==> config.mk <==
export PLATFORM = ihp-sg13g2
export DESIGN_NAME = l2_access_sequencer
export DESIGN_NICKNAME = d
export VERILOG_FILES = /design/src/rtl/l2_access_sequencer.sv
export SDC_FILE = /design/constraint.sdc
export NUM_CORES = 1
export LEC_CHECK = 0
export BUFFER_PORTS_ARGS = -buffer_cell sg13g2_buf_4
export CAP_MARGIN = 10
export CORE_ASPECT_RATIO = 0.7
export CORE_MARGIN = 17
export CORE_UTILIZATION = 42
export DETAILED_ROUTE_END_ITERATION = 10
export GPL_TIMING_DRIVEN = 0
export PLACE_DENSITY = 0.87
export SLEW_MARGIN = 20
export SYNTH_ARGS = -nofsm -noshare
export SYNTH_HDL_FRONTEND = slang
export SYNTH_SLANG_ARGS = --single-unit
export TNS_END_PERCENT = 5
==> constraint.sdc <==
create_clock -name clk -period 1.19 [get_ports clk]
set_input_delay 0 -clock clk [delete_from_list [all_inputs] [get_ports clk]]
set_output_delay 0 -clock clk [all_outputs]
set_load 0.02 [all_outputs]
==> src/rtl/l2_access_sequencer.sv <==
// l2_access_sequencer: per-request L2 controller sequencing lookup, victim writeback, bus fill and MESI/LRU commit
// Optional statistics counters are enabled by defining L2_STATS_EN.
module l2_access_sequencer #(
  parameter int ADDR_W = 32,
  parameter int INDEX_W = 14,
  parameter int TAG_W = 12,
  parameter int WAYS = 8,
  parameter int STAT_W = 32,
  localparam int WAY_W = $clog2(WAYS)
) (
  input  logic clk,
  input  logic reset,
  input  logic req_valid,
  output logic req_ready,
  input  logic req_write,
  input  logic [ADDR_W-1:0] req_addr,
  output logic rsp_valid,
  output logic rsp_hit,
  output logic [INDEX_W-1:0] arr_index,
  output logic [TAG_W-1:0] arr_tag,
  output logic arr_lookup,
  input  logic arr_hit,
  input  logic [WAY_W-1:0] arr_hit_way,
  input  logic [3:0] arr_hit_mesi,
  input  logic [WAY_W-1:0] arr_victim_way,
  input  logic [TAG_W-1:0] arr_victim_tag,
  input  logic [3:0] arr_victim_mesi,
  output logic arr_update,
  output logic [WAY_W-1:0] arr_update_way,
  output logic [TAG_W-1:0] arr_update_tag,
  output logic [3:0] arr_update_mesi,
  output logic bus_req_valid,
  output logic [1:0] bus_req_op,
  output logic [ADDR_W-1:0] bus_req_addr,
  input  logic bus_ack,
  input  logic bus_shared,
  output logic [STAT_W-1:0] stat_hits,
  output logic [STAT_W-1:0] stat_misses,
  output logic [STAT_W-1:0] stat_writebacks
);
  localparam int OFF_W = ADDR_W - INDEX_W - TAG_W;
  localparam logic [3:0] MESI_S = 4'b0010, MESI_E = 4'b0100, MESI_M = 4'b1000;
  typedef enum logic [2:0] {IDLE, LOOKUP, WRITEBACK, FILL, UPGRADE, UPDATE, RESPOND} state_t;
  state_t state;
  logic [ADDR_W-1:0] addr;
  logic wr;
  logic hit;
  logic [WAY_W-1:0] way;
  logic [3:0] mesi;
  logic [ADDR_W-1:0] line_addr;
  assign line_addr = {addr[ADDR_W-1:OFF_W], {OFF_W{1'b0}}};
  assign arr_index = addr[OFF_W +: INDEX_W];
  assign arr_tag = addr[ADDR_W-1 -: TAG_W];
  assign req_ready = state == IDLE;
  assign arr_update_way = way;
  assign arr_update_tag = arr_tag;
  assign arr_update_mesi = mesi;
  always_ff @(posedge clk) begin
    if (reset) begin
      state <= IDLE;
      addr <= '0;
      wr <= 1'b0;
      hit <= 1'b0;
      way <= '0;
      mesi <= '0;
      rsp_valid <= 1'b0;
      rsp_hit <= 1'b0;
      arr_lookup <= 1'b0;
      arr_update <= 1'b0;
      bus_req_valid <= 1'b0;
      bus_req_op <= 2'b00;
      bus_req_addr <= '0;
    end else begin
      rsp_valid <= 1'b0;
      rsp_hit <= 1'b0;
      arr_lookup <= 1'b0;
      arr_update <= 1'b0;
      case (state)
        IDLE: if (req_valid) begin
          addr <= req_addr;
          wr <= req_write;
          arr_lookup <= 1'b1;
          state <= LOOKUP;
        end
        LOOKUP: begin
          hit <= arr_hit;
          way <= arr_hit ? arr_hit_way : arr_victim_way;
          if (arr_hit && wr && arr_hit_mesi == MESI_S) begin
            bus_req_valid <= 1'b1;
            bus_req_op <= 2'b10;
            bus_req_addr <= line_addr;
            state <= UPGRADE;
          end else if (arr_hit) begin
            mesi <= wr ? MESI_M : arr_hit_mesi;
            arr_update <= 1'b1;
            state <= UPDATE;
          end else if (arr_victim_mesi == MESI_M) begin
            bus_req_valid <= 1'b1;
            bus_req_op <= 2'b11;
            bus_req_addr <= {arr_victim_tag, arr_index, {OFF_W{1'b0}}};
            state <= WRITEBACK;
          end else begin
            bus_req_valid <= 1'b1;
            bus_req_op <= {1'b0, wr};
            bus_req_addr <= line_addr;
            state <= FILL;
          end
        end
        // Drop valid for a cycle between the writeback and the fill so each op is distinct.
        WRITEBACK: if (bus_req_valid && bus_ack) begin
          bus_req_valid <= 1'b0;
          bus_req_op <= {1'b0, wr};
          bus_req_addr <= line_addr;
          state <= FILL;
        end
        FILL: if (!bus_req_valid) bus_req_valid <= 1'b1;
        else if (bus_ack) begin
          bus_req_valid <= 1'b0;
          mesi <= wr ? MESI_M : (bus_shared ? MESI_S : MESI_E);
          arr_update <= 1'b1;
          state <= UPDATE;
        end
        UPGRADE: if (bus_req_valid && bus_ack) begin
          bus_req_valid <= 1'b0;
          mesi <= MESI_M;
          arr_update <= 1'b1;
          state <= UPDATE;
        end
        UPDATE: begin
          rsp_valid <= 1'b1;
          rsp_hit <= hit;
          state <= RESPOND;
        end
        default: state <= IDLE;
      endcase
    end
  end
`ifdef L2_STATS_EN
  always_ff @(posedge clk) begin
    if (reset) begin
      stat_hits <= '0;
      stat_misses <= '0;
      stat_writebacks <= '0;
    end else begin
      if (state == LOOKUP && arr_hit) stat_hits <= stat_hits + STAT_W'(~&stat_hits);
      if (state == LOOKUP && !arr_hit) stat_misses <= stat_misses + STAT_W'(~&stat_misses);
      if (state == WRITEBACK && bus_req_valid && bus_ack)
        stat_writebacks <= stat_writebacks + STAT_W'(~&stat_writebacks);
    end
  end
`else
  assign stat_hits = '0;
  assign stat_misses = '0;
  assign stat_writebacks = '0;
`endif
endmodule

---- Yosys cells after proc, flatten, opt, wreduce, memory -nomap -nowiden ----
Index checks and enable logic that the tools add are counted.
storage, ports and cells
  logic and storage cells ................. 89
  bits in registers ....................... 83
operators by class
  equal/unequal tests ..................... 16
  bitwise gates (word level) .............. 2
  mux-type cells .......................... 43
  reduce and logical (&&, ||, !) cells .... 15
operators by type and width
  operator                                                               number
  32-bit 2-to-1 mux                                                      4
  32-bit one-hot mux with 2 select lines                                 1
  4-bit 2-to-1 mux                                                       7
  3-bit 2-to-1 mux                                                       9
  3-bit one-hot mux with 6 select lines                                  1
  2-bit inequality test, second input constant                           7
  1-bit 2-to-1 mux                                                       13
  4-bit one-hot mux with 3 select lines                                  1
  2-bit 2-to-1 mux                                                       4
  3-bit by 2-bit equality test with 1-bit output, second input constant  2
  3-bit equality test, second input constant                             2
  1-bit one-hot mux with 3 select lines                                  2
  3-bit AND reduction                                                    2
  6-bit AND reduction                                                    1
  3-bit nonzero test                                                     2
  2-bit OR reduction                                                     3
  5-bit AND reduction                                                    1
  4-bit by 2-bit equality test with 1-bit output, second input constant  1
  4-bit equality test, second input constant                             1
  2-bit one-hot mux with 2 select lines                                  1
  3-bit by 1-bit equality test with 1-bit output, second input constant  1
  1-bit logical AND                                                      3
  3-bit zero test                                                        1
  3-bit inequality test, second input constant                           1
  4 further kinds                                                        5

---- Logic depth before layout (Yosys ltp) ----
Gate-level depths: netlist (run 1).
  depth in word-level cells ............... 5
  gate-level depth with buffers ........... 7

---- Least setup slack after synthesis (run 1) ----
Ideal clock, no wire load.
  kind .................................... reg-to-reg
  from .................................... register state[0]
  to ...................................... register addr[16]
  library setup time ...................... 0.126 ns
  data required time ...................... 1.064 ns
  clock period less this slack ............ 1.293 ns
  path slack .............................. -0.103 ns
  stages on the path, launching flop included .. 7
  arrival ................................. 1.167 ns
  path through ............................ dfrbpq_1 buf_2 nor3_1 nand2_1 buf_1 nand2_1 a21oi_1
between the ends
  longest elaborated chain between the ends .. 2
ends and longest elaborated chain
  what                                  RTL line  RTL
  start, declared                       44        state_t state;
  start signal, assigned                60        state <= IDLE;
  start signal, assigned                83        state <= LOOKUP;
  start signal, assigned                92        state <= UPGRADE;
  3-bit zero test                       n/a
  via req_ready                         14        output logic req_ready,
  2-bit AND reduction (no source line)  n/a
  end signal, assigned                  80        addr <= req_addr;
  end, declared                         45        logic [ADDR_W-1:0] addr;
The timed path passes the listed nets, and every way through them passes these cells.
A chain may end at the register's enable or synchronous reset.

---- Worst setup path in the final report (run 1) ----
  from .................................... register state[1]
  to ...................................... register bus_req_addr[12]
between the ends
  longest elaborated chain between the ends .. 3
  elaborated cells on any way between the ends .. 7
  those cells by class .................... 4 x eq/ne; 1 x mux; 2 x reduce/logical
ends and longest elaborated chain
  what                                                                                                              RTL line  RTL
  3-bit by 1-bit equality test with 1-bit output or 3-bit by 2-bit equality test with 1-bit output (tied branches)  78        case (state)
  3-bit inequality test (no source line) (tied with other cells)                                                    n/a
  3-bit AND reduction (no source line)                                                                              n/a
  end signal, assigned                                                                                              91        bus_req_addr <= line_addr;
  end signal, assigned                                                                                              100       bus_req_addr <= {arr_victim_tag, arr_index, {OFF_W{1'b0}}};
  end signal, assigned                                                                                              105       bus_req_addr <= line_addr;
  end, declared                                                                                                     34        output logic [ADDR_W-1:0] bus_req_addr,
Parallel ways exist; a longest one is shown, timed or not.

==> impl_metrics.tcl, run 1 <==
set metrics [dict create \
    wl_metal3_microns 9080 \
    critPathArrivalTime_ps 1480 \
    drt_iter0_drc 253 \
    die_area_sq_mm 0.0271 \
    slew_viol_final 0 \
    fp-row-count 28 \
    dp_slack_ps -696 \
    clock_latency_ps 290 \
    final-seq-area_sq_mm 0.00349 \
    crit_fanout 8 \
    die_height_microns 143 \
    hold_viol_final 0 \
    io_buffers 137 \
    yosysSeqAreaShare 0.489 \
    synth_top_area_share 0.489 \
    antenna_found_initial 0 \
    cts.htree.levels 4 \
    synth_area_sq_mm 0.00712 \
    grt_max_degree 17 \
    cts_buffer_depth 2 \
    cts_buffers 17 \
    worst_slack_ps -133 \
    cp-end-kind "flop" \
    io_pins 246 \
    drv_fanout 1 \
    n_tap_cell 0 \
    dp.cells 842 \
    yosysTopAreaCell "dfrbpq_1" \
    p_seq_frac 0.450 \
    power.leakage_nw 352 \
    finalPower_mw 7.81 \
    ff2ff_path_depth 9 \
    yosys-top-cells-area "dfrbpq_1 49%, buf_1 13%, a21oi_1 9.0%, nand2_1 8.4%, o21ai_1 3.2%" \
    ir_worst_vdd_mv 18.1 \
    postRouteAntennaNets 0 \
    detail_route.first_pass.iterations 4 \
    drive_gt1_frac 0.235 \
    routed_wl_microns 22800 \
    drc_errors 0 \
    synth.most_common_cell "buf_1" \
    finClkSkew_ps 5.68 \
    num-fill-cells 709 \
    hpwl_microns 17100 \
    synth_ff_type "dfrbpq_1" \
    setup_viol 46 \
    comb_power_share 0.182 \
    period_minus_slack_ps 1320 \
    coreArea_sq_mm 0.0164 \
    powerDensity_mw_per_mm2 613 \
    wl_metal4_microns 610 \
    hold_path.class "primary input to flop" \
    fin_crit_sh 1.11 \
    finalNonFillerCells 927 \
    drv_cap 0 \
    area_growth_pct 78.7 \
    intPower_mw 6.16 \
    yosysWarnings 1 \
    ys_ff_latch 71 \
    vias_per_cell 4.54 \
    multi_input_area_sq_mm 0.00250 \
    wl_metal2_microns 13000 \
    via_count 4211 \
    wl_per_cell_microns 24.6 \
    routabilityCongestion 0.541 \
    crit_required_ps 1350 \
    cts_sinks 71 \
    violations "fanout limit, setup timing" \
    cp-start-kind "flop" \
    rsz0062_at_grt "true" \
    num_antenna_cells 0 \
    worst_pin_slew_ps 221 \
    cts_tree "built" \
    ys_types 27 \
    p_sw_frac 0.210 \
    clk_pin_slew_ps 30 \
    syn_inst 508 \
    cts_root_buf "buf_8" \
    grt_pass1_wl_microns 32900 \
    maxSlewHeadroom 0.912 \
    ys_top_cells_by_count "129 x buf_1, 82 x nand2_1, 71 x a21oi_1, 71 x dfrbpq_1, 33 x inv_1" \
    fmax_mhz 756 \
    start_util 0.434 \
    status "finished, violations left" \
    power.switching_mw 1.64 \
    path_class "flop to flop" \
    whs_path_depth 6 \
    clkPwrFrac 0.368 \
    grt.total_usage 0.111 \
    die_w_microns 190 \
    grt_pass1_vias 4338 \
    overflow 0 \
    fin_nets 985 \
    synth.avg_cell_area_sq_um 14.0 \
]
-- cell families after synthesis --
kind of cell,Yosys count,share of synthesized area
simple gates,149,0.168
mux,12,0.0306
flops,71,0.489
other cells,2,0.00204
compound gates,103,0.136
buf+inv,171,0.175
-- cells in the final DEF (no fill, tap or decap), types with 3 or more instances in the layout --
| cell | count |
|---|---|
| inv_1 | 42 |
| tielo | 102 |
| nor2b_1 | 3 |
| nand3_1 | 3 |
| nand2_1 | 74 |
| a21oi_1 | 62 |
| tiehi | 71 |
| nor3_1 | 5 |
| buf_1 | 141 |
| nor3_2 | 4 |
| dfrbpq_1 | 66 |
| nor2_1 | 15 |
| buf_8 | 14 |
| and2_1 | 8 |
| buf_2 | 10 |
| nand2b_1 | 19 |
| buf_4 | 143 |
| buf_16 | 21 |
| nand2_2 | 8 |
| a221oi_1 | 4 |
| a21oi_2 | 9 |
| dfrbpq_2 | 5 |
| mux2_1 | 12 |
| dlygate4sd3_1 | 48 |
| o21ai_1 | 25 |
-- flip-flops by register name (all words and copies together) (netlist names) --
| register | flops |
|---|---|
| arr_update_way | 3 |
| rsp_hit | 1 |
| state | 3 |
| wr | 1 |
| bus_req_addr | 26 |
| addr | 26 |
| rsp_valid | 1 |
| bus_req_valid | 1 |
| arr_update_mesi | 4 |
| bus_req_op | 2 |
| hit | 1 |
| arr_lookup | 1 |
| arr_update | 1 |
-- through the flow --
stage / TNS (ps) / hold WS [ps] / cell area (sq um) / utilization
final: -2800 / 32.7 / 12700 / 0.775
after global routing: -6390 / 36.0 / 12700 / 0.775
after CTS: -1570 / -45.4 / 12500 / 0.761
after detailed placement: -27460 / 171 / 10500 / 0.643
after global placement: -7230 / 168 / 10400 / 0.631
after floorplan: 0 / 65.4 / 8370 / -
-- critical path, stage by stage (launching register included) --
cell and delay [ps]:
dfrbpq_2 200, nor2b_2 140, a21oi_2 80, a221oi_1 220, buf_4 170, buf_16 80
buf_8 70, buf_16 70, nand2_1 60, a21oi_1 90
-- per-layer routing --
metal   vias up  part of all wire  global-route usage
Metal1     2250                 -                   -
Metal2     1832              0.57               0.296
Metal3      122              0.40               0.164
Metal4        7             0.027             0.00240
Metal5        -            0.0024                   0
-- path summary, 6_finish.rpt --
kind                  start                 to  slack (ps)
min          arr_hit_way[2]  arr_update_way[2]          30
max reg2reg        state[1]   bus_req_addr[12]        -130
min reg2reg             hit            rsp_hit         300
max                state[1]   bus_req_addr[12]        -130
-- layout make-up --
type,instances,area share
buffer,138,0.0895
tie,173,0.0987
clock inverter,9,0.00385
timing repair buffer,222,0.265
inverter,33,0.0141
multi-input combinational,264,0.196
sequential,71,0.274
clock buffer,17,0.0589
-- power groups by stage --
stage          Combinational [mW]  Sequential (mW)  Clock (mW)
2_1_floorplan               0.566             3.58           0
3_3_place_gp                 1.04             3.53           0
3_5_place_dp                 1.10             3.53           0
4_1_cts                      1.32             3.51        2.90
5_1_grt                      1.53             3.53        3.01
6_report                     1.42             3.52        2.87
-- timing repair --
action	4_1_cts	5_1_grt
hold buffers	47	1
setup endpoints to repair	64	58
setup buffers	8	3
gates resized for setup	64	27
hold endpoints to repair	50	1
pin swaps	8	9
(Power assumes the default switching activity.)
==> run 2, diff against run 1 <==
RECOVER_POWER = 100   (was not set)
==> impl_metrics.tcl, run 2 (synthesized netlist as in run 1, its figures left out) <==
set metrics [dict create \
    finish.utilization 0.740 \
    vias_per_cell 4.54 \
    ff2ff_path_depth 9 \
    grt.total_usage 0.111 \
    fmax_mhz 765 \
    power.switching_mw 1.64 \
    wl_metal2_microns 12900 \
    reg2reg_to "bus_req_addr[12]" \
    most-common-layout-cells "220 x buf_1, 102 x tielo, 74 x nand2_1" \
    hp-start "arr_hit_way[0]" \
    grt_max_degree 17 \
    status "finished, violations left" \
    p_seq_frac 0.456 \
    setup_viol 45 \
    clkPwrFrac 0.374 \
    p_sw_frac 0.212 \
    cts_buffers 17 \
    drive_gt1_frac 0.150 \
    drc_errors 0 \
    crit_fanout 8 \
    drv_cap 0 \
    hpwl_microns 17100 \
    num_antenna_cells 0 \
    fin_nets 985 \
    rsz0062_at_grt "true" \
    drv_fanout 1 \
    die_height_microns 143 \
    crit_required_ps 1350 \
    comb_power_share 0.171 \
    cts_tree "built" \
    routabilityCongestion 0.541 \
    ir_worst_vdd_mv 21.4 \
    postRouteAntennaNets 0 \
    wl_per_cell_microns 24.6 \
    hold_path.class "primary input to flop" \
    worst_slack_ps -117 \
    cp-startpoint "state[1]" \
    cts_root_buf "buf_8" \
    intPower_mw 6.06 \
    area_growth_pct 70.7 \
    cts_buffer_depth 2 \
    antenna_found_initial 0 \
    io_buffers 137 \
    fin_crit_sh 1.10 \
    maxSlewHeadroom 0.911 \
    n_tap_cell 0 \
    power.leakage_nw 365 \
    critPathArrivalTime_ps 1470 \
    detail_route.first_pass.iterations 4 \
    io_pins 246 \
    rrSetupSlack_ps -120 \
    wl_metal3_microns 9210 \
    powerDensity_mw_per_mm2 634 \
    routed_wl_microns 22800 \
    cp-start-kind "flop" \
    hold_viol_final 0 \
    cts_sinks 71 \
    cts.htree.levels 4 \
    clock_latency_ps 290 \
    cp-end-kind "flop" \
    die_w_microns 190 \
    whs_endpoint "arr_update_way[0]" \
    start_util 0.434 \
    violations "fanout limit, setup timing" \
    wl_metal4_microns 653 \
    clk_pin_slew_ps 30 \
    final_common_cell "buf_1" \
    via_count 4204 \
    path_class "flop to flop" \
    r2r_start "state[1]" \
    coreArea_sq_mm 0.0164 \
    finClkSkew_ps 3.50 \
    period_minus_slack_ps 1310 \
    die_area_sq_mm 0.0271 \
    worst_pin_slew_ps 223 \
    grt_pass1_wl_microns 32900 \
    overflow 0 \
    num-fill-cells 772 \
    drt_iter0_drc 252 \
    hold_slack_ps 30.9 \
    fp-row-count 28 \
    dp_slack_ps -696 \
    whs_path_depth 6 \
    slew_viol_final 0 \
    grt_pass1_vias 4338 \
]
## run 2: stage by stage
stage	instance area [sq um]	TNS (ps)	instances	power (mW)
global placement	10400	-7230	816	4.57
floorplan	8370	0	679	4.15
finish	12200	-2560	927	7.70
CTS	12500	-1570	923	7.73
global route	12200	-6850	927	7.96
detailed placement	10500	-27460	842	4.63
## run 2: area by class of cell
class / instances / area, sq um / share of cell area
Tie cell: 173 / 1260 / 0.103
Timing Repair Buffer: 222 / 2790 / 0.230
Buffer: 138 / 1140 / 0.0938
Multi-Input combinational cell: 264 / 2500 / 0.205
Inverter: 33 / 180 / 0.0148
Sequential cell: 71 / 3490 / 0.287
Clock inverter: 9 / 49.0 / 0.00403
Clock buffer: 17 / 749 / 0.0617
## run 2: per-layer routing
layer / vias to the layer above / GRT usage / share of wire
Metal1: 2246 / - / -
Metal2: 1851 / 0.296 / 0.57
Metal3: 105 / 0.164 / 0.40
Metal4: 2 / 0.00240 / 0.029
Metal5: - / 0 / 0.00066
## run 2: repair_timing
item | in CTS | in global routing
pin swaps | 8 | 9
endpoints found under the setup margin | 64 | 58
setup buffers | 8 | 3
hold endpoints to repair | 50 | 1
gates resized for setup | 64 | 27
hold buffers | 47 | 1
## run 2: critical path: stages (launching register included)
cell	delay, ps
dfrbpq_2	200
nor2b_2	140
a21oi_2	80
a221oi_1	220
buf_4	170
buf_16	80
buf_8	70
buf_16	70
nand2_1	60
a21oi_1	80
## run 2: how the worst max path moves through the flow
| stage | to | slack (ps) | depth (start not counted) |
|---|---|---|---|
| after global placement | bus_req_addr[23] | -180 | 5 |
| final | bus_req_addr[12] | -120 | 9 |
| after floorplan | addr[16] | 50 | 7 |
| after detailed placement | bus_req_op[0] | -700 | 10 |
| after global routing | bus_req_op[0] | -220 | 9 |
| after CTS | arr_update_mesi[0] | -70 | 9 |
## run 2: power by group through the flow
stage                     clock network (mW)  registers (mW)  logic, mW
final                                   2.88            3.51       1.31
after global routing                    3.01            3.52       1.42
after CTS                               2.90            3.51       1.32
after detailed placement                   0            3.53       1.10
after global placement                     0            3.53       1.04
after floorplan                            0            3.58      0.566
==> run 3, diff against run 2 <==
CORE_MARGIN = 25   (was 17)
==> impl_metrics.tcl, run 3 (synthesized netlist as in run 1, its figures left out) <==
set metrics [dict create \
    rrSetupSlack_ps -170 \
    drt_iter0_drc 335 \
    p_seq_frac 0.443 \
    use_metal4 0.00226 \
    status "finished, violations left" \
    critPathArrivalTime_ps 1520 \
    cts_buffer_depth 2 \
    crit_required_ps 1350 \
    cts_sinks 71 \
    setup_viol 44 \
    vias_per_cell 4.82 \
    antenna_found_initial 0 \
    via_count 4546 \
    cts_buffers 17 \
    p_sw_frac 0.220 \
    worst_slack_ps -169 \
    reg2reg_to "bus_req_op[0]" \
    routabilityCongestion 0.598 \
    cp-end-kind "flop" \
    grt_pass1_wl_microns 37400 \
    grtUsagemetal2 0.284 \
    die_area_sq_mm 0.0327 \
    die_w_microns 206 \
    fp-row-count 28 \
    ir_worst_vdd_mv 7.58 \
    finClkSkew_ps 8.73 \
    routed_wl_microns 27100 \
    globalRoute.busiestLayer "Metal2" \
    final_common_cell "buf_1" \
    power.leakage_nw 357 \
    crit_fanout 8 \
    finalPower_mw 7.92 \
    hold_viol_final 0 \
    hold_path.class "primary input to flop" \
    period_minus_slack_ps 1360 \
    wl_per_cell_microns 28.7 \
    maxSlewHeadroom 0.904 \
    fmax_mhz 736 \
    drv_fanout 1 \
    finalNonFillerCells 944 \
    num_antenna_cells 0 \
    detail_route.first_pass.iterations 5 \
    clock_latency_ps 300 \
    area_growth_pct 77.1 \
    cts.htree.levels 4 \
    path_class "flop to flop" \
    postRouteAntennaNets 0 \
    clk_pin_slew_ps 30 \
    die_height_microns 159 \
    fin_nets 1002 \
    drv_cap 0 \
    grt_max_degree 17 \
    grt_pass1_vias 4397 \
    grt.total_usage 0.105 \
    fin_crit_sh 1.14 \
    num-fill-cells 687 \
    powerDensity_mw_per_mm2 628 \
    drive_gt1_frac 0.171 \
    violations "fanout limit, setup timing" \
    rsz0062_at_grt "true" \
    cts_tree "built" \
    dp.cells 842 \
    most-common-layout-cells "231 x buf_1, 102 x tielo, 71 x tiehi" \
    comb_power_share 0.189 \
    hpwl_microns 19100 \
    io_buffers 137 \
    drc_errors 0 \
    r2r_start "state[1]" \
    cp-start-kind "flop" \
    worst_pin_slew_ps 242 \
    hold_slack_ps 31.8 \
    tns_ps -2520 \
    cts_root_buf "buf_8" \
    coreArea_sq_mm 0.0164 \
    start_util 0.434 \
    ff2ff_path_depth 10 \
    slew_viol_final 0 \
    io_pins 246 \
    whs_path_depth 4 \
    overflow 0 \
    grtUsagemetal3 0.148 \
    hp-start "req_valid" \
    n_tap_cell 0 \
    power.switching_mw 1.74 \
    intPower_mw 6.17 \
    whs_endpoint "addr[17]" \
    clkPwrFrac 0.367 \
]
==> run 3: cell count changes in the layout (fill, tap and decap cells not counted), moves of 3 or more <==
cell	before	now
buf_16	21	26
a21oi_2	9	14
nand2_1	74	69
buf_4	64	61
buf_1	220	231
a21oi_1	62	57
nand2_2	8	13
buf_8	14	20
==> run 3: worst max path at each step <==
stage | from | to | cells past startpoint | slack (ps)
finish | state[1] | bus_req_op[0] | 10 | -170
global route | state[1] | bus_req_op[0] | 10 | -210
CTS | state[1] | bus_req_addr[21] | 10 | -40
detailed placement | arr_hit | bus_req_op[0] | 10 | -730
global placement | wr | bus_req_addr[23] | 5 | -230
floorplan | state[0] | addr[16] | 7 | 50
==> run 3: repair_timing <==
action	CTS	global route
gates resized for setup	75	51
pin swaps	12	14
setup endpoints to repair	64	62
hold endpoints to repair	48	0
hold buffers	48	0
setup buffers	22	9
==> run 3: layout make-up <==
| cell class | instances | area (sq um) | area share |
|---|---|---|---|
| flip-flops and latches | 71 | 3490 | 0.277 |
| repair buffers | 240 | 3110 | 0.247 |
| multi-input cells | 264 | 2570 | 0.204 |
| tie cells | 173 | 1260 | 0.0996 |
| plain buffers | 137 | 1210 | 0.0958 |
| clock buffers | 17 | 749 | 0.0594 |
| inverters | 33 | 180 | 0.0142 |
| clock inverters | 9 | 49.0 | 0.00388 |
==> run 3: metrics by stage <==
stage	setup WS, ps	instance area [sq um]	util
2_1_floorplan	49.8	8370	-
4_1_cts	-37.5	12800	0.778
5_1_grt	-211	12600	0.768
3_3_place_gp	-226	10400	0.631
3_5_place_dp	-728	10500	0.643
6_report	-169	12600	0.768
==> run 3: worst max-delay path, stage by stage, from the launching register on <==
cell and delay, ps:
dfrbpq_2 200, buf_1 70, nand2b_2 140, a221oi_1 170, buf_2 140, buf_8 80
buf_16 70, buf_16 70, buf_16 70, nand3_1 130, a21oi_2 100
==> run 3: routing by layer <==
metal,routed length [microns],part of all wire
Metal3,10500,0.39
Metal4,1390,0.051
Metal2,15200,0.56
Metal5,59,0.0022
==> run 3: power by group through the flow <==
stage                     clock network, mW  registers (mW)  logic (mW)
after floorplan                           0            3.58       0.566
after global placement                    0            3.53        1.05
after detailed placement                  0            3.53        1.10
after CTS                              2.91            3.51        1.39
after global routing                   3.03            3.52        1.61
final                                  2.91            3.51        1.50
